This run uses the IHP SG13G2 PDK with a modified .lib file. The gates' delay, capacitance and power values were changed, so the results differ from those of the original IHP SG13G2. The other PDK files (.lef, .gds, wire RC) are unchanged.

[src/rtl/spi_flash_id_responder.sv]
// spi_flash_id_responder: oversampled SPI mode-0 slave that answers RDID (0x9F)
// with manufacturer ID, memory type and capacity, then 8'h00 for any over-read.
module spi_flash_id_responder #(
    parameter logic [7:0]  MAN_ID      = 8'h20,
    parameter logic [7:0]  MEM_TYPE    = 8'h20,
    parameter logic [7:0]  MEM_CAP     = 8'h15,
    parameter int unsigned SYNC_STAGES = 2
) (
    input  logic       CCLK,
    input  logic       reset_n,
    input  logic       SPICLK,
    input  logic       SPIMOSI,
    input  logic       cs_n,
    output logic       SPIMISO,
    output logic       miso_oe,
    output logic [7:0] cmd_byte,
    output logic       cmd_valid,
    output logic       bad_cmd,
    output logic       rdid_done,
    output logic       busy
);

    localparam logic [7:0] RDID_OP = 8'h9F;

    typedef enum logic [1:0] {
        IDLE,
        CMD,
        ID_OUT,
        IGNORE
    } state_t;

    // synchronizer chains; the output end is bit SYNC_STAGES-1
    logic [SYNC_STAGES-1:0] sck_sync;
    logic [SYNC_STAGES-1:0] mosi_sync;
    logic [SYNC_STAGES-1:0] cs_sync;
    logic                   sck_prev;
    logic                   cs_prev;

    logic sck_s;
    logic mosi_s;
    logic cs_s;
    logic sck_rise;
    logic sck_fall;
    logic cs_fall;
    logic cs_rise;

    state_t     state, state_n;
    logic [2:0] bit_cnt, bit_cnt_n;
    logic [1:0] byte_cnt, byte_cnt_n;
    logic [7:0] shreg, shreg_n;
    logic [7:0] tx_reg, tx_reg_n;
    logic       first_fall, first_fall_n;
    logic       miso_n;
    logic       oe_n;
    logic [7:0] cmd_byte_n;
    logic       cmd_valid_n;
    logic       bad_cmd_n;
    logic       rdid_done_n;

    // response byte for a given byte index; index 3 is the saturated 8'h00 phase
    function automatic logic [7:0] id_byte(input logic [1:0] idx);
        case (idx)
            2'd0:    id_byte = MAN_ID;
            2'd1:    id_byte = MEM_TYPE;
            2'd2:    id_byte = MEM_CAP;
            default: id_byte = 8'h00;
        endcase
    endfunction

    // pin synchronizers plus one extra sample for edge detection; cs_n idles high
    always_ff @(posedge CCLK or negedge reset_n) begin
        if (!reset_n) begin
            sck_sync  <= '0;
            mosi_sync <= '0;
            cs_sync   <= '1;
            sck_prev  <= 1'b0;
            cs_prev   <= 1'b1;
        end else begin
            sck_sync  <= {sck_sync[SYNC_STAGES-2:0], SPICLK};
            mosi_sync <= {mosi_sync[SYNC_STAGES-2:0], SPIMOSI};
            cs_sync   <= {cs_sync[SYNC_STAGES-2:0], cs_n};
            sck_prev  <= sck_s;
            cs_prev   <= cs_s;
        end
    end

    assign sck_s  = sck_sync[SYNC_STAGES-1];
    assign mosi_s = mosi_sync[SYNC_STAGES-1];
    assign cs_s   = cs_sync[SYNC_STAGES-1];

    // sck edges only count while the device is selected
    assign sck_rise = sck_s & ~sck_prev & ~cs_s;
    assign sck_fall = ~sck_s & sck_prev & ~cs_s;
    assign cs_fall  = ~cs_s & cs_prev;
    assign cs_rise  = cs_s & ~cs_prev;

    assign busy = ~cs_s;

    // FSM and datapath registers
    always_ff @(posedge CCLK or negedge reset_n) begin
        if (!reset_n) begin
            state      <= IDLE;
            bit_cnt    <= '0;
            byte_cnt   <= '0;
            shreg      <= '0;
            tx_reg     <= '0;
            first_fall <= 1'b0;
            SPIMISO    <= 1'b1;
            miso_oe    <= 1'b0;
            cmd_byte   <= '0;
            cmd_valid  <= 1'b0;
            bad_cmd    <= 1'b0;
            rdid_done  <= 1'b0;
        end else begin
            state      <= state_n;
            bit_cnt    <= bit_cnt_n;
            byte_cnt   <= byte_cnt_n;
            shreg      <= shreg_n;
            tx_reg     <= tx_reg_n;
            first_fall <= first_fall_n;
            SPIMISO    <= miso_n;
            miso_oe    <= oe_n;
            cmd_byte   <= cmd_byte_n;
            cmd_valid  <= cmd_valid_n;
            bad_cmd    <= bad_cmd_n;
            rdid_done  <= rdid_done_n;
        end
    end

    // next-state, shift and output logic; cs_rise overrides everything else
    always_comb begin
        logic [7:0] rx_next;
        logic [1:0] byte_next;
        logic [7:0] byte_val;

        state_n      = state;
        bit_cnt_n    = bit_cnt;
        byte_cnt_n   = byte_cnt;
        shreg_n      = shreg;
        tx_reg_n     = tx_reg;
        first_fall_n = first_fall;
        miso_n       = SPIMISO;
        oe_n         = miso_oe;
        cmd_byte_n   = cmd_byte;
        cmd_valid_n  = 1'b0;
        bad_cmd_n    = 1'b0;
        rdid_done_n  = 1'b0;
        rx_next      = {shreg[6:0], mosi_s};
        byte_next    = (byte_cnt == 2'd3) ? 2'd3 : byte_cnt + 2'd1;
        byte_val     = id_byte(byte_next);

        if (cs_rise) begin
            state_n      = IDLE;
            oe_n         = 1'b0;
            miso_n       = 1'b1;
            bit_cnt_n    = '0;
            byte_cnt_n   = '0;
            first_fall_n = 1'b0;
        end else begin
            case (state)
                IDLE: begin
                    oe_n   = 1'b0;
                    miso_n = 1'b1;
                    if (cs_fall) begin
                        bit_cnt_n = '0;
                        state_n   = CMD;
                    end
                end

                CMD: begin
                    if (sck_rise) begin
                        shreg_n   = rx_next;
                        bit_cnt_n = bit_cnt + 3'd1;
                        if (bit_cnt == 3'd7) begin
                            cmd_byte_n  = rx_next;
                            cmd_valid_n = 1'b1;
                            if (rx_next == RDID_OP) begin
                                tx_reg_n     = MAN_ID;
                                byte_cnt_n   = '0;
                                first_fall_n = 1'b1;
                                state_n      = ID_OUT;
                            end else begin
                                bad_cmd_n = 1'b1;
                                state_n   = IGNORE;
                            end
                        end
                    end
                end

                ID_OUT: begin
                    // bit_cnt counts bits already driven in the current byte;
                    // a wrap to 0 means the byte is finished and the next is due
                    if (sck_fall) begin
                        if (first_fall) begin
                            oe_n         = 1'b1;
                            miso_n       = tx_reg[7];
                            first_fall_n = 1'b0;
                            bit_cnt_n    = 3'd1;
                        end else if (bit_cnt == 3'd0) begin
                            tx_reg_n    = byte_val;
                            miso_n      = byte_val[7];
                            byte_cnt_n  = byte_next;
                            bit_cnt_n   = 3'd1;
                            rdid_done_n = (byte_cnt == 2'd2);
                        end else begin
                            tx_reg_n  = {tx_reg[6:0], 1'b0};
                            miso_n    = tx_reg[6];
                            bit_cnt_n = bit_cnt + 3'd1;
                        end
                    end
                end

                IGNORE: begin
                    oe_n   = 1'b0;
                    miso_n = 1'b1;
                end

                default: begin
                    state_n = IDLE;
                end
            endcase
        end
    end

endmodule

[config.mk]
export PLATFORM = ihp-sg13g2
export DESIGN_NAME = spi_flash_id_responder
export DESIGN_NICKNAME = d
export VERILOG_FILES = /design/src/rtl/spi_flash_id_responder.sv
export SDC_FILE = /design/constraint.sdc
export NUM_CORES = 1
export LEC_CHECK = 0
export BUFFER_PORTS_ARGS = -buffer_cell sg13g2_buf_4
export CAP_MARGIN = 10
export CORE_MARGIN = 22
export CORE_UTILIZATION = 30
export DETAILED_ROUTE_END_ITERATION = 12
export LIB_FILES = /design/modified/sg13g2_stdcell_typ_1p20V_25C.lib
export PLACE_DENSITY = 0.54
export SETUP_SLACK_MARGIN = 0.3
export SLEW_MARGIN = 10
export SYNTH_ARGS = -nofsm -noshare
export SYNTH_HDL_FRONTEND = slang
export SYNTH_SLANG_ARGS = --single-unit
[constraint.sdc]
create_clock -name CCLK -period 3.9 [get_ports CCLK]
set_input_delay 0.195 -clock CCLK [delete_from_list [all_inputs] [get_ports CCLK]]
set_output_delay 0.195 -clock CCLK [all_outputs]
set_load 0.05 [all_outputs]
[ihp-sg13g2_excerpts/config.mk]
# Some lines of ihp-sg13g2/config.mk
# The design's config.mk overrides what is set with ?=.
export DONT_USE_CELLS += \
sg13g2_lgcp_1 \
sg13g2_sighold \
sg13g2_slgcp_1 \
sg13g2_dfrbp_2
export MIN_ROUTING_LAYER    ?= Metal2
export MAX_ROUTING_LAYER    ?= Metal5
[ihp-sg13g2_excerpts/tech.lef]
# Some lines of ihp-sg13g2/lef/sg13g2_tech.lef
LAYER Metal1
  TYPE ROUTING ;
  DIRECTION HORIZONTAL ;
  PITCH 0.42 ;
  WIDTH 0.16 ;
END Metal1
LAYER Metal2
  TYPE ROUTING ;
  DIRECTION VERTICAL ;
  PITCH 0.48 ;
  WIDTH 0.20 ;
END Metal2
LAYER Metal3
  TYPE ROUTING ;
  DIRECTION HORIZONTAL ;
  PITCH 0.42 ;
  WIDTH 0.20 ;
END Metal3
LAYER Metal4
  TYPE ROUTING ;
  DIRECTION VERTICAL ;
  PITCH 0.48 ;
  WIDTH 0.20 ;
END Metal4
LAYER Metal5
  TYPE ROUTING ;
  DIRECTION HORIZONTAL ;
  PITCH 0.42 ;
  WIDTH 0.20 ;
END Metal5
# Some lines of ihp-sg13g2/lef/sg13g2_stdcell.lef
SITE CoreSite
  CLASS CORE ;
  SIZE 0.48 BY 3.78 ;
END CoreSite
[ihp-sg13g2_excerpts/setRC.tcl]
# Some lines of ihp-sg13g2/setRC.tcl
# kohm/um and pF/um, for estimates until the routed wires are extracted.
set_layer_rc -layer Metal2 -resistance 2.53519E-03 -capacitance 1.69121E-04
set_layer_rc -layer Metal3 -resistance 1.54329E-03 -capacitance 1.82832E-04
set_layer_rc -layer Metal4 -resistance 6.31424E-04 -capacitance 1.66454E-04
set_layer_rc -layer Metal5 -resistance 6.84051E-04 -capacitance 8.57431E-05
set_wire_rc -signal -resistance 2.07259E-03 -capacitance 1.73072E-04
set_wire_rc -clock -resistance 2.48603E-03 -capacitance 1.44812E-04
[ihp-sg13g2_excerpts/modified/cells.lib]
/* Modified .lib (not the original IHP SG13G2 values) */
/* Excerpt of the modified library that the flow read. Cells: for some kinds of gate, the type with
   the most total area after synthesis (run 1). Some cells of the worst setup path after layout (run
   1) are included. Delay tables are given for some arcs of that path, cut to the rows and columns
   near its slews and loads. The other tables are samples, cut to their first index points. Other
   cells, attributes and tables are omitted. */
/* /design/modified/sg13g2_stdcell_typ_1p20V_25C.lib (modified) */
library (sg13g2_stdcell_typ_1p20V_25C) {
  delay_model : table_lookup;
  capacitive_load_unit (1,pf);
  leakage_power_unit : "1pW";
  time_unit : "1ns";
  voltage_unit : "1V";
  input_threshold_pct_fall : 50;
  input_threshold_pct_rise : 50;
  nom_voltage : 1.2;
  output_threshold_pct_fall : 50;
  output_threshold_pct_rise : 50;
  slew_lower_threshold_pct_fall : 20;
  slew_lower_threshold_pct_rise : 20;
  slew_upper_threshold_pct_fall : 80;
  slew_upper_threshold_pct_rise : 80;
  power_lut_template (POWER_7x7ds1) {
    variable_1 : input_transition_time;
    variable_2 : total_output_net_capacitance;
  }
  lu_table_template (TIMING_DELAY_7x7ds1) {
    variable_1 : input_net_transition;
    variable_2 : total_output_net_capacitance;
  }
  power_lut_template (passive_POWER_7x1ds1) {
    variable_1 : input_transition_time;
  }
  cell (sg13g2_a21oi_1) {
    area : 9.072;
    cell_leakage_power : 121.346;
    pin (Y) {
      direction : "output";
      function : "!((A1*A2)+B1)";
      timing () {
        related_pin : "A1";
        timing_sense : negative_unate;
        timing_type : combinational;
        cell_rise (TIMING_DELAY_7x7ds1) {
          index_1 ("0.0186, 0.0966, 0.174");
          index_2 ("0.001, 0.0234");
          values ( \
            "0.0652052, 0.248397", \
            "0.10098, 0.293515", \
            "0.120564, 0.331448" \
          );
        }
      }
    }
    pin (A1) {
      direction : "input";
      capacitance : 0.00367698;
    }
    pin (A2) {
      direction : "input";
      capacitance : 0.00372038;
    }
    pin (B1) {
      direction : "input";
      capacitance : 0.00351151;
    }
  }
  cell (sg13g2_and2_1) {
    area : 9.072;
    cell_leakage_power : 79.8138;
    pin (X) {
      direction : "output";
      function : "(A*B)";
      timing () {
        related_pin : "A";
        timing_sense : positive_unate;
        timing_type : combinational;
        cell_rise (TIMING_DELAY_7x7ds1) {
          index_1 ("0.174, 0.3294");
          index_2 ("0.001, 0.0234");
          values ( \
            "0.141141, 0.22443", \
            "0.17637, 0.263101" \
          );
        }
      }
    }
    pin (A) {
      direction : "input";
      capacitance : 0.00348331;
    }
    pin (B) {
      direction : "input";
      capacitance : 0.00347448;
    }
  }
  cell (sg13g2_buf_1) {
    area : 7.2576;
    pin (X) {
      direction : "output";
      function : "A";
      timing () {
        related_pin : "A";
        timing_sense : positive_unate;
        timing_type : combinational;
        cell_rise (TIMING_DELAY_7x7ds1) {
          index_1 ("0.3294, 0.6408, 1.263");
          index_2 ("0.039, 0.0648");
          values ( \
            "0.253572, 0.327331", \
            "0.300881, 0.374546", \
            "0.368949, 0.442027" \
          );
        }
      }
    }
    pin (A) {
      direction : "input";
      capacitance : 0.00248973;
    }
  }
  cell (sg13g2_buf_8) {
    area : 23.5872;
    cell_leakage_power : 775.813;
    pin (X) {
      direction : "output";
      function : "A";
    }
    pin (A) {
      direction : "input";
      capacitance : 0.00942236;
    }
  }
  cell (sg13g2_dfrbpq_1) {
    area : 48.9888;
    cell_leakage_power : 541.147;
    pin (Q) {
      direction : "output";
      function : "IQ";
      timing () {
        related_pin : "CLK";
        timing_sense : non_unate;
        timing_type : rising_edge;
        cell_rise (TIMING_DELAY_7x7ds1) {
          index_1 ("0.0186, 0.0966");
          index_2 ("0.0234, 0.039, 0.0648");
          values ( \
            "0.288023, 0.344334, 0.437765", \
            "0.337613, 0.394074, 0.48704" \
          );
        }
      }
    }
    pin (CLK) {
      direction : "input";
      capacitance : 0.00268659;
      internal_power () {
        rise_power (passive_POWER_7x1ds1) {
          index_1 ("0.0186, 0.0966, 0.174");
          values ( \
            "0.00894791, 0.00863501, 0.00865639" \
          );
        }
      }
    }
    pin (D) {
      direction : "input";
      capacitance : 0.00137703;
    }
    pin (RESET_B) {
      direction : "input";
      capacitance : 0.00493406;
    }
    ff (IQ,IQN) {
      clear : "RESET_B'";
      clocked_on : "CLK";
      next_state : "D";
    }
  }
  cell (sg13g2_inv_1) {
    area : 5.4432;
    cell_leakage_power : 45.9923;
    pin (Y) {
      direction : "output";
      function : "!(A)";
      timing () {
        related_pin : "A";
        timing_sense : negative_unate;
        timing_type : combinational;
        cell_rise (TIMING_DELAY_7x7ds1) {
          index_1 ("0.0186, 0.0966");
          index_2 ("0.001, 0.0234");
          values ( \
            "0.0217986, 0.0899907", \
            "0.0422234, 0.135022" \
          );
        }
      }
    }
    pin (A) {
      direction : "input";
      capacitance : 0.0029248;
    }
  }
  cell (sg13g2_mux2_1) {
    area : 18.144;
    cell_leakage_power : 229.095;
    pin (X) {
      direction : "output";
      function : "(!S*A0)+(S*A1)";
      timing () {
        related_pin : "A0";
        timing_sense : positive_unate;
        timing_type : combinational;
        cell_rise (TIMING_DELAY_7x7ds1) {
          index_1 ("0.0186, 0.0966");
          index_2 ("0.001, 0.0234");
          values ( \
            "0.087094, 0.164946", \
            "0.126244, 0.204463" \
          );
        }
      }
      internal_power () {
        related_pin : "S";
        rise_power (POWER_7x7ds1) {
          index_1 ("0.0186, 0.0966");
          index_2 ("0.001, 0.0234, 0.039");
          values ( \
            "0.0061722, 0.00643101, 0.00644971", \
            "0.00611009, 0.00635578, 0.00639549" \
          );
        }
      }
    }
    pin (A0) {
      direction : "input";
      capacitance : 0.0040318;
    }
    pin (A1) {
      direction : "input";
      capacitance : 0.00418268;
    }
    pin (S) {
      direction : "input";
      capacitance : 0.00732295;
    }
  }
  cell (sg13g2_nand2b_1) {
    area : 9.072;
    cell_leakage_power : 117.042;
    pin (Y) {
      direction : "output";
      function : "!(!A_N*B)";
    }
    pin (A_N) {
      direction : "input";
      capacitance : 0.00251124;
    }
    pin (B) {
      direction : "input";
      capacitance : 0.00338841;
    }
  }
  cell (sg13g2_nand3b_1) {
    area : 12.7008;
    pin (Y) {
      direction : "output";
      function : "!(!A_N*B*C)";
      timing () {
        related_pin : "C";
        timing_sense : negative_unate;
        timing_type : combinational;
        cell_fall (TIMING_DELAY_7x7ds1) {
          index_1 ("0.0966, 0.174, 0.3294, 0.6408");
          index_2 ("0.001, 0.0234");
          values ( \
            "0.117606, 0.313192", \
            "0.140663, 0.349179", \
            "0.172848, 0.411067", \
            "0.215346, 0.513985" \
          );
        }
      }
    }
    pin (A_N) {
      direction : "input";
      capacitance : 0.00248927;
    }
    pin (B) {
      direction : "input";
      capacitance : 0.00332986;
    }
    pin (C) {
      direction : "input";
      capacitance : 0.00334862;
    }
  }
  cell (sg13g2_nor2_1) {
    area : 7.2576;
    cell_leakage_power : 72.9727;
    pin (Y) {
      direction : "output";
      function : "!(A+B)";
    }
    pin (A) {
      direction : "input";
      capacitance : 0.00413532;
    }
    pin (B) {
      direction : "input";
      capacitance : 0.00396992;
    }
  }
  cell (sg13g2_nor3_1) {
    area : 9.072;
    pin (Y) {
      direction : "output";
      function : "!(A+B+C)";
      timing () {
        related_pin : "B";
        timing_sense : negative_unate;
        timing_type : combinational;
        cell_rise (TIMING_DELAY_7x7ds1) {
          index_1 ("0.174, 0.3294");
          index_2 ("0.039, 0.0648, 0.108");
          values ( \
            "0.425358, 0.633583, 0.981373", \
            "0.474545, 0.683626, 1.03154" \
          );
        }
      }
    }
    pin (A) {
      direction : "input";
      capacitance : 0.00409493;
    }
    pin (B) {
      direction : "input";
      capacitance : 0.00411027;
    }
    pin (C) {
      direction : "input";
      capacitance : 0.00394231;
    }
  }
  cell (sg13g2_o21ai_1) {
    area : 9.072;
    cell_leakage_power : 94.98;
    pin (Y) {
      direction : "output";
      function : "!((A1+A2)*B1)";
      timing () {
        related_pin : "A1";
        timing_sense : negative_unate;
        timing_type : combinational;
        cell_fall (TIMING_DELAY_7x7ds1) {
          index_1 ("0.0966, 0.174");
          index_2 ("0.001, 0.0234");
          values ( \
            "0.0673552, 0.162431", \
            "0.0826951, 0.189794" \
          );
        }
      }
      internal_power () {
        related_pin : "B1";
        rise_power (POWER_7x7ds1) {
          index_1 ("0.0186, 0.0966");
          index_2 ("0.001, 0.0234, 0.039");
          values ( \
            "0.00176066, 0.00229458, 0.00228666", \
            "0.00160122, 0.0020492, 0.00208971" \
          );
        }
      }
    }
    pin (A1) {
      direction : "input";
      capacitance : 0.00323669;
    }
    pin (A2) {
      direction : "input";
      capacitance : 0.00320698;
    }
    pin (B1) {
      direction : "input";
      capacitance : 0.00308124;
    }
  }
  cell (sg13g2_or3_1) {
    area : 12.7008;
    cell_leakage_power : 103.635;
    pin (X) {
      direction : "output";
      function : "(A+B+C)";
      timing () {
        related_pin : "A";
        timing_sense : positive_unate;
        timing_type : combinational;
        cell_rise (TIMING_DELAY_7x7ds1) {
          index_1 ("0.0186, 0.0966");
          index_2 ("0.001, 0.0234, 0.039");
          values ( \
            "0.0587463, 0.120299, 0.160075", \
            "0.0959522, 0.157864, 0.197604" \
          );
        }
      }
    }
    pin (A) {
      direction : "input";
      capacitance : 0.0025164;
    }
    pin (B) {
      direction : "input";
      capacitance : 0.0024518;
    }
    pin (C) {
      direction : "input";
      capacitance : 0.00233099;
    }
  }
  cell (sg13g2_xnor2_1) {
    area : 14.5152;
    cell_leakage_power : 112.965;
    pin (Y) {
      direction : "output";
      function : "!(A^B)";
      timing () {
        related_pin : "A";
        timing_sense : non_unate;
        timing_type : combinational;
        cell_rise (TIMING_DELAY_7x7ds1) {
          index_1 ("0.0186, 0.0966");
          index_2 ("0.001, 0.0234");
          values ( \
            "0.0440608, 0.150996", \
            "0.0663696, 0.177052" \
          );
        }
      }
    }
    pin (A) {
      direction : "input";
      capacitance : 0.00624019;
    }
    pin (B) {
      direction : "input";
      capacitance : 0.00564802;
    }
  }
}
The following results are with the modified .lib, not the original.
Cells and area after synthesis (run 1), for the excerpt's cell types
{"cell": "dfrbpq_1", "n": 44, "total_area_um2": 2155.5}
{"cell": "mux2_1", "n": 15, "total_area_um2": 272.2}
{"cell": "o21ai_1", "n": 19, "total_area_um2": 172.4}
{"cell": "a21oi_1", "n": 16, "total_area_um2": 145.2}
{"cell": "buf_8", "n": 4, "total_area_um2": 94.3}
{"cell": "inv_1", "n": 16, "total_area_um2": 87.1}
{"cell": "nor2_1", "n": 11, "total_area_um2": 79.8}
{"cell": "or3_1", "n": 6, "total_area_um2": 76.2}
{"cell": "nor3_1", "n": 8, "total_area_um2": 72.6}
{"cell": "and2_1", "n": 6, "total_area_um2": 54.4}
{"cell": "nand2b_1", "n": 6, "total_area_um2": 54.4}
{"cell": "nand3b_1", "n": 2, "total_area_um2": 25.4}
{"cell": "buf_1", "n": 3, "total_area_um2": 21.8}
{"cell": "xnor2_1", "n": 1, "total_area_um2": 14.5}
{"cell": "other types (15)", "n": 47, "total_area_um2": 518.8}
{"cell": "all cells", "n": 204, "total_area_um2": 3844.6}

Cell delays on the worst setup path of the routed design (run 1)
Loads are pin plus wire capacitance. Wire resistance can move a delay away from a plain table lookup.
{"block": "layout_path_start", "path_kind": "reg2reg", "launch_clock_arrival_ns": 0.2443}
{"cell": "dfrbpq_1", "pins": "CLK->Q", "edges": "rise->rise", "wire_delay_in_ns": 0.0000, "input_slew_ns": 0.0525, "load_cap_pF": 0.0335, "arc_delay_ns": 0.3458, "t_out_ns": 0.5901}
{"cell": "nand3b_1", "pins": "C->Y", "edges": "rise->fall", "wire_delay_in_ns": 0.0005, "input_slew_ns": 0.1836, "load_cap_pF": 0.0220, "arc_delay_ns": 0.3400, "t_out_ns": 0.9306}
{"cell": "nor3_1", "pins": "B->Y", "edges": "fall->rise", "wire_delay_in_ns": 0.0002, "input_slew_ns": 0.2919, "load_cap_pF": 0.0405, "arc_delay_ns": 0.4745, "t_out_ns": 1.4053}
{"cell": "buf_1", "pins": "A->X", "edges": "rise->rise", "wire_delay_in_ns": 0.0004, "input_slew_ns": 0.4885, "load_cap_pF": 0.0484, "arc_delay_ns": 0.3042, "t_out_ns": 1.7099}
{"cell": "and2_1", "pins": "A->X", "edges": "rise->rise", "wire_delay_in_ns": 0.0001, "input_slew_ns": 0.2093, "load_cap_pF": 0.0155, "arc_delay_ns": 0.2034, "t_out_ns": 1.9133}
{"cell": "o21ai_1", "pins": "A1->Y", "edges": "rise->fall", "wire_delay_in_ns": 0.0002, "input_slew_ns": 0.1014, "load_cap_pF": 0.0024, "arc_delay_ns": 0.0743, "t_out_ns": 1.9878}
{"block": "layout_capture", "arrival_ns": 1.9878, "required_time_ns": 3.9939, "slack_ns": 2.0061}

The following results are with the modified .lib, not the original.
==> metrics.yaml, run 1 <==
status:
  outcome: "finished clean"
drt:
  drt_first_iter_violations: 111
  drt-wirelength-per-cell_um: 26.3
  ant_nets: 0
  drc: 0
  num_vias: 1544
  drt_pass1_iterations: 4
  routed_wirelength_um: 6290
  via_per_inst: 6.46
synthesis:
  netlist_area_um2: 3840
  postSynth.topFlopCell: "dfrbpq_1"
  synth_nets: 209
  ys_ff_latch: 44
  ys_types: 29
  synth.avg_cell_area_um2: 18.8
  yosysSeqAreaShare_pct: 56.1
  yosysTopAreaCellShare_pct: 56.1
  synth_commonest_cells: "dfrbpq_1 (44), o21ai_1 (19), a21oi_1 (16), inv_1 (16), mux2_1 (15)"
  yosysWarnings: 1
  yosysTopAreaCell: "dfrbpq_1"
  yosysMostFrequentCell: "dfrbpq_1"
  synthTopCellsByArea: "dfrbpq_1 (56%), mux2_1 (7.1%), o21ai_1 (4.5%)"
  syn_inst: 204
floorplan:
  fp.dieW_um: 157
  start_util_pct: 31.1
  die_area_um2: 24700
  die_h_um: 157
  taps: 0
  core_um2: 12400
  ios: 19
  core.rowCount: 29
pwr:
  power_w: 0.000807
  leakage_nw: 529
  vdd_ir_drop_max_uv: 1250
  pwr_density_cell_nw_per_um2: 191
critical_path:
  rr_worst_depth: 5
  worstPathMaxFanout: 8
  cp.required_ps: 3990
  worst_ep_arrival_time_ps: 1990
  path_class: "reg2reg"
  cp-end-kind: "flip-flop"
  worst_setup_path_start_kind: "flip-flop"
placement:
  port_buffers: 18
  dp_cells: 226
  hpwl_um: 4520
  place_congestion: 0.464
timing:
  tightestPinTransition_ps: 719
  tns_ps: 0
  max_freq_ghz: 0.528
  rsz0062_at_grt: "no"
  finalCritPeriodShare_pct: 48.6
  worst_slew_margin_rel_pct: 71.3
  period_needed_ps: 1890
  hold_violations: 0
  slew_viol_final: 0
  fin_skew_ps: 9.63
  drv_fanout: 0
  setup_viol: 0
layout:
  layout-drive-gt1-share_pct: 14.6
  final_nets: 242
  antenna_cells: 0
  instances_no_fill: 239
  area.growth.synth_to_final_pct: 9.86
global_routing:
  grt_overflow_total: 0
  grt_max_degree: 9
  grt_antenna_before_repair: 0
  grt_pass1_wl_um: 10300
  grt_use_total_pct: 3.83
  grt_pass1_vias: 1654
clock_tree:
  clkLatencyLatePin_ps: 240
  cts_buffers: 9
  post_cts_resized: 0
  clockBufferDepth: 2
  hold_buffers: 0
  cts.clk_slew.worst_paths_ps: 50
  cts-root-buf: "buf_4"
  cts_setup_buffers: 0
  cts_tree: "done"
  cts.sinks: 44
  cts.htree.levels: 3
worst_hold_path:
  hold_class: "in2reg"
  worst_hold_path.num_cells: 1
job:
  max-cap-violations: 0
worst paths after layout:
check | end | from | slack, ps
max reg2reg | byte_cnt[0] | cs_sync[1] | 2010
max in group asynchronous | cmd_byte[3] | reset_n | 2970
min | mosi_sync[0] | SPIMOSI | 50
max | byte_cnt[0] | cs_sync[1] | 2010
min in group asynchronous | cs_sync[1] | reset_n | 170
min reg2reg | cs_sync[1] | cs_sync[0] | 250
logic make-up (layout without fill, tap and decap cells):
kind of cell | after synthesis | after routing | synth area share [%]
multiplexers | 15 | 15 | 7.08
AND/OR/NAND/NOR | 67 | 67 | 16.8
AO/OA/AOI/OAI | 50 | 50 | 13.4
buffers and inverters | 27 | 62 | 6.37
flip-flops | 44 | 44 | 56.1
XOR/XNOR | 1 | 1 | 0.378
critical path, stage by stage (launching register included):
cell and delay, ps:
dfrbpq_1 350, nand3b_1 340, nor3_1 470, buf_1 300, and2_1 200, o21ai_1 70
final cells by class:
| type | instances | area, um^2 |
|---|---|---|
| multi-input cells | 133 | 1440 |
| repair buffers | 33 | 370 |
| flip-flops and latches | 44 | 2160 |
| inverters | 16 | 87.1 |
| clock buffers | 13 | 167 |
| fillers | 803 | 8140 |
where the power goes:
part / internal [W] / switching [W]
Combinational: 0.0000283 / 0.0000462
Sequential: 0.000529 / 0.0000299
Clock: 0.0000678 / 0.000105
cells in the final DEF (no fill, tap or decap), drive strengths merged, types with 3 or more instances in the layout:
master	synthesis	layout
a22oi	3	3
nor3	8	8
or3	6	6
a221oi	5	5
nand2	6	6
nand3	6	6
nor4	3	3
a21o	6	6
o21ai	19	19
mux2	15	15
dfrbpq	44	44
buf	11	46
or4	3	3
nand2b	6	6
inv	16	16
a21oi	17	17
nor2b	6	6
and2	6	6
nor2	12	12
metrics by stage:
step	hold WS (ps)	area, um^2	utilization [%]	worst slack, ps
finish	51.7	4220	34.2	2010
global route	19.7	4220	34.2	1850
CTS	38.2	4220	34.2	1980
detailed placement	241	4060	32.8	2010
global placement	242	4060	32.8	2080
floorplan	237	3840	-	2350
metal layers:
| metal | track usage [%] | wire length, um |
|---|---|---|
| Metal5 | 0 | 0 |
| Metal3 | 6.06 | 2740 |
| Metal4 | 0 | 78 |
| Metal2 | 9.71 | 3470 |
No activity file was read; power rests on OpenSTA's default activity.
==> run 2: changes to the inputs <==
Clock period 3.9 ns to 1.95 ns, I/O delays scaled along.
The following results are with the modified .lib, not the original.
==> run 2 against run 1 <==
Net effect: clock skew decreased by 1.4 ps; sequential power increased by 100%; largest power group unchanged; power increased by 100%; highest routed layer unchanged.
==> metrics.yaml, run 2 (same netlist as run 1, synthesis figures left out) <==
layout:
  final_nets: 253
  multiInputGateArea_um2: 1450
  antenna_cells: 0
  area.growth.synth_to_final_pct: 12.9
  final_area_um2: 4340
  layout_common_cells: "dfrbpq_1 (44), buf_4 (27), buf_1 (22)"
  regArea_um2: 2160
  layout-drive-gt1-share_pct: 14.8
  layout_commonest_cell: "dfrbpq_1"
  fillers: 810
  instances_no_fill: 250
floorplan:
  start_util_pct: 31.1
  die_h_um: 157
  core_um2: 12400
  fp.dieW_um: 157
  die_area_um2: 24700
  core.rowCount: 29
  taps: 0
  ios: 19
status:
  outcome: "finished clean"
worst_hold_path:
  hold_class: "in2async"
clock_tree:
  cts.clk_slew.worst_paths_ps: 50
  cts.htree.levels: 3
  cts-root-buf: "buf_4"
  cts_tree: "done"
  cts_buffers: 9
  clockBufferDepth: 2
  cts.sinks: 44
  clkLatencyLatePin_ps: 250
timing:
  period_needed_ps: 1530
  slew_viol_final: 0
  finalCritPeriodShare_pct: 78.6
  tns_ps: 0
  tightestPinTransition_ps: 319
  hold_violations: 0
  drv_fanout: 0
  setup_viol: 0
  max_freq_ghz: 0.653
  worst_slew_margin_rel_pct: 87.3
  fin_skew_ps: 8.22
  rsz0062_at_grt: "no"
placement:
  placed_area_um2: 4110
  dp_cells: 233
  port_buffers: 18
  hpwl_um: 4630
  place_congestion: 0.463
drt:
  drt_first_iter_violations: 97
  wl_metal4_um: 44
  metal2_length_um: 3440
  routed_wirelength_um: 6330
  drc: 0
  drt_pass1_iterations: 4
  ant_nets: 0
  num_vias: 1550
  drt-wirelength-per-cell_um: 25.3
  via_per_inst: 6.20
  metal3WireLength_um: 2850
critical_path:
  path_buf_inv: 2
  cp.required_ps: 2020
  worst_ep_arrival_time_ps: 1600
  path_class: "reg2reg"
  cpMaxStageDelayCell: "dfrbpq_1"
  cp_common_cell: "buf_1"
  path_delay_family: "simple AND/OR/NAND/NOR gates"
  worst_setup_path_start_kind: "flip-flop"
  path_cells: "nand2b_1, buf_1, buf_1, o21ai_1, a21o_1, nand3_1"
  rrSetupSlack_ps: 420
  cp-end-kind: "flip-flop"
  critPathMaxStageDelay_ps: 360
  worstPathMaxFanout: 8
pwr:
  vdd_ir_drop_max_uv: 2360
  pwr_density_cell_nw_per_um2: 372
  p_sw_share_pct: 22.1
  seq_power_share_pct: 69.2
  leakage_nw: 520
  power_frac_clock_pct: 21.0
  netSwitchingPower_w: 0.000357
  power_w: 0.00161
  internal-power_w: 0.00126
  combPwrFrac_pct: 9.8
global_routing:
  grt_antenna_before_repair: 0
  grt_overflow_total: 0
  grt_use_total_pct: 3.82
  grt_pass1_wl_um: 10400
  grt_pass1_vias: 1693
  grt_max_degree: 9
job:
  max-cap-violations: 0
[run 2: changes by cell type in the layout (fill, tap and decap cells not counted)]
cell           change
nor3_1             -1
dlygate4sd3_1      +3
buf_1              +7
buf_2              +1
nor3_2             +1
[run 2: final timing paths]
path,startpoint,endpoint,cells past startpoint
setup / recovery,state[0],tx_reg[4],6
hold / removal,reset_n,mosi_sync[0],1
setup reg to reg,state[0],tx_reg[4],6
hold reg to reg,cs_sync[0],cs_sync[1],0
max in group asynchronous,reset_n,tx_reg[0],3
min in group CCLK,cs_sync[0],cs_sync[1],0
[run 2: power by group through the flow]
stage	logic, W	registers [W]	clock network [W]
finish	0.000158	0.00112	0.000339
global route	0.000178	0.00113	0.000392
CTS	0.000158	0.00112	0.000361
detailed placement	0.000155	0.00113	0
global placement	0.000153	0.00113	0
floorplan	0.000114	0.00112	0
[run 2: timing repair]
action                     4_1_cts  5_1_grt
gates resized for setup          0        1
setup buffers                    0        1
setup endpoints to repair        0        2
hold buffers                     3        0
hold endpoints to repair         3        0
[run 2: metal layers]
layer	GRT usage (%)	vias to the layer above	share of wire (%)
Metal1	-	842	-
Metal3	6.06	8	45
Metal2	9.67	700	54
Metal5	0	-	0
Metal4	0	0	0.69
[run 2: cell type report]
type | instances | share of cell area, %
timing repair buffer | 44 | 11.0
clock buffer | 13 | 3.85
sequential | 44 | 49.7
multi-input combinational | 133 | 33.4
inverter | 16 | 2.01
[run 2: worst reg2reg max path, delay by kind of cell, from the launching register on]
family | cells | stage delay [ps]
AOI/OAI and AO/OA | 2 | 240
buffers and inverters | 2 | 350
and+or+nand+nor | 2 | 410
DFF | 1 | 360
[run 2: stage by stage]
step | util (%) | setup WS, ps | hold slack [ps]
after global routing | 35.1 | 313 | 86.8
final | 35.1 | 418 | 101
after CTS | 35.0 | 425 | 96.9
after global placement | 33.2 | 462 | 203
after detailed placement | 33.2 | 448 | 203
after floorplan | - | 400 | 139
==> run 3: changes to the inputs <==
Settings changed: ABC_AREA set to 1.
Clock period 1.95 ns to 1.5 ns, I/O delays scaled along.
The following results are with the modified .lib, not the original.
==> run 3 against run 2 <==
Net effect: combinational power grew to 5.7 times the previous value; flip-flop and latch count stayed put; routed wire length is 3.2% higher; synthesized area is 4.0% lower; critical endpoint is now bit_cnt[0].
==> metrics.yaml, run 3 <==
synthesis:
  syn_inst: 229
  synth_nets: 234
  synth_commonest_cells: "dfrbpq_1 (44), o21ai_1 (35), nor2_1 (34)"
  yosysMostFrequentCell: "dfrbpq_1"
  yosysTopAreaCell: "dfrbpq_1"
  yosysSeqAreaShare_pct: 58.4
  synthTopCellsByArea: "dfrbpq_1 (58%), o21ai_1 (8.6%), nor2_1 (6.7%)"
  netlist_area_um2: 3690
  ys_types: 24
  yosysWarnings: 1
  ys_ff_latch: 44
  synth.avg_cell_area_um2: 16.1
  postSynth.topFlopCell: "dfrbpq_1"
  yosysTopAreaCellShare_pct: 58.4
critical_path:
  cpMaxStageDelayCell: "dfrbpq_2"
  cp_common_cell: "nor2_2"
  worstPathMaxFanout: 6
  crit_start: "state[0]"
  path_class: "reg2reg"
  worst_ep_arrival_time_ps: 1360
  r2r_start: "state[0]"
  cp-end-kind: "flip-flop"
  path_cells: "buf_2, nor2_2, inv_4, nor2_2, nand2_2, inv_2, nor2_2, o21ai_1, nand2_1, o21ai_1"
  path_delay_family: "simple AND/OR/NAND/NOR gates"
  critPathMaxStageDelay_ps: 270
  worst_setup_path_start_kind: "flip-flop"
  cp.required_ps: 1590
  path_buf_inv: 3
worst_hold_path:
  hold_class: "in2async"
drt:
  metal2_length_um: 3660
  drt-wirelength-per-cell_um: 20.2
  drt_pass1_iterations: 4
  metal3WireLength_um: 2770
  highest_layer: "Metal4"
  routed_wirelength_um: 6540
  wl_metal4_um: 109
  drt_first_iter_violations: 99
  via_per_inst: 5.32
  num_vias: 1718
  drc: 0
  ant_nets: 0
floorplan:
  start_util_pct: 30.5
  ios: 19
  core.rowCount: 29
  taps: 0
  die_area_um2: 24000
  fp.dieW_um: 155
  core_um2: 12100
  die_h_um: 155
clock_tree:
  clockBufferDepth: 2
  cts_buffers: 9
  cts.clk_slew.worst_paths_ps: 50
  cts_tree: "done"
  cts.sinks: 44
  cts.htree.levels: 3
  clkLatencyLatePin_ps: 250
  cts-root-buf: "buf_4"
status:
  outcome: "finished clean"
timing:
  hold_violations: 0
  tns_ps: 0
  fin_skew_ps: 6.97
  drv_fanout: 0
  rsz0062_at_grt: "yes"
  worst_slew_margin_rel_pct: 88.5
  finalCritPeriodShare_pct: 84.7
  period_needed_ps: 1270
  max_freq_ghz: 0.787
  tightestPinTransition_ps: 288
  slew_viol_final: 0
  setup_viol: 0
placement:
  place_congestion: 0.485
  port_buffers: 18
  hpwl_um: 4390
  dp_cells: 255
  placed_area_um2: 4020
job:
  max-cap-violations: 0
global_routing:
  grt_pass1_wl_um: 9990
  grt_overflow_total: 0
  grt_use_total_pct: 3.78
  grt_antenna_before_repair: 0
  grt_max_degree: 9
  grt_pass1_vias: 1706
layout:
  layout_common_cells: "buf_1 (49), dfrbpq_1 (35), o21ai_1 (35)"
  instances_no_fill: 323
  antenna_cells: 0
  final_nets: 323
  utilization_pct: 39.6
  area.growth.synth_to_final_pct: 29.7
  layout-drive-gt1-share_pct: 33.7
  final_area_um2: 4790
  layout_commonest_cell: "buf_1"
pwr:
  vdd_ir_drop_max_uv: 6080
  leakage_nw: 479
  pwr_density_cell_nw_per_um2: 622
## run 3: cell types whose count changed after synthesis, moves of 6 or more
cell	change
a21o_1	-6
a21oi_1	-9
and2_1	-6
inv_1	+10
inv_2	+10
mux2_1	-15
nand2_1	+25
nor2_1	+23
o21ai_1	+16
## run 3: layout make-up
cell class / count / area, um^2
Fill cell: 774 / 7310
Multi-Input combinational cell: 143 / 1340
Clock buffer: 16 / 189
Timing Repair Buffer: 81 / 831
Sequential cell: 44 / 2170
Inverter: 39 / 258
## run 3: final timing paths
kind	endpoint	slack (ps)	cells past startpoint
min in group CCLK	sck_sync[1]	260	0
worst max-delay path	bit_cnt[0]	230	10
worst min-delay path	cmd_byte[6]	80	1
worst min register to register	sck_sync[1]	260	0
max in group asynchronous	cmd_byte[3]	930	3
worst max register to register	bit_cnt[0]	230	10
## run 3: worst register-to-register path: stages (launching register included)
cell      delay (ps)
dfrbpq_2         270
buf_2             90
nor2_2            80
inv_4             50
nor2_2            80
nand2_2          110
inv_2             60
nor2_2            40
o21ai_1          130
nand2_1          150
o21ai_1           50
## run 3: repair_timing
item                                    4_1_cts  5_1_grt
pin swaps                                    11       22
hold buffers                                  3        0
setup buffers                                28       21
hold endpoints to repair                      3        0
resized for setup                            11       35
endpoints found under the setup margin       31       31
## run 3: report_power, final
group	total (W)	internal (W)	switching [W]
Clock	0.000463	0.000190	0.000272
Combinational	0.000902	0.000287	0.000615
Sequential	0.00161	0.00151	0.000101
Total	0.00298	0.00199	0.000988
## run 3: per-layer routing
| layer | GRT usage, % | vias up |
|---|---|---|
| Metal5 | 0 | - |
| Metal4 | 0.0193 | 0 |
| Metal3 | 6.11 | 23 |
| Metal2 | 9.40 | 753 |
| Metal1 | - | 942 |
## run 3: logic make-up after synthesis
logic type | Yosys count | share of synthesized area [%]
buf+inv | 42 | 7.82
compound gates | 44 | 11.0
flops | 44 | 58.4
xor+xnor | 1 | 0.393
simple gates | 98 | 22.4
## run 3: stage by stage
stage | total power, W | setup slack, ps | hold WS, ps
after global routing | 0.00316 | 176 | 62.4
after floorplan | 0.00214 | 293 | 117
after detailed placement | 0.00232 | 192 | 181
after CTS | 0.00289 | 281 | 76.4
final | 0.00298 | 230 | 84.6
after global placement | 0.00232 | 195 | 181
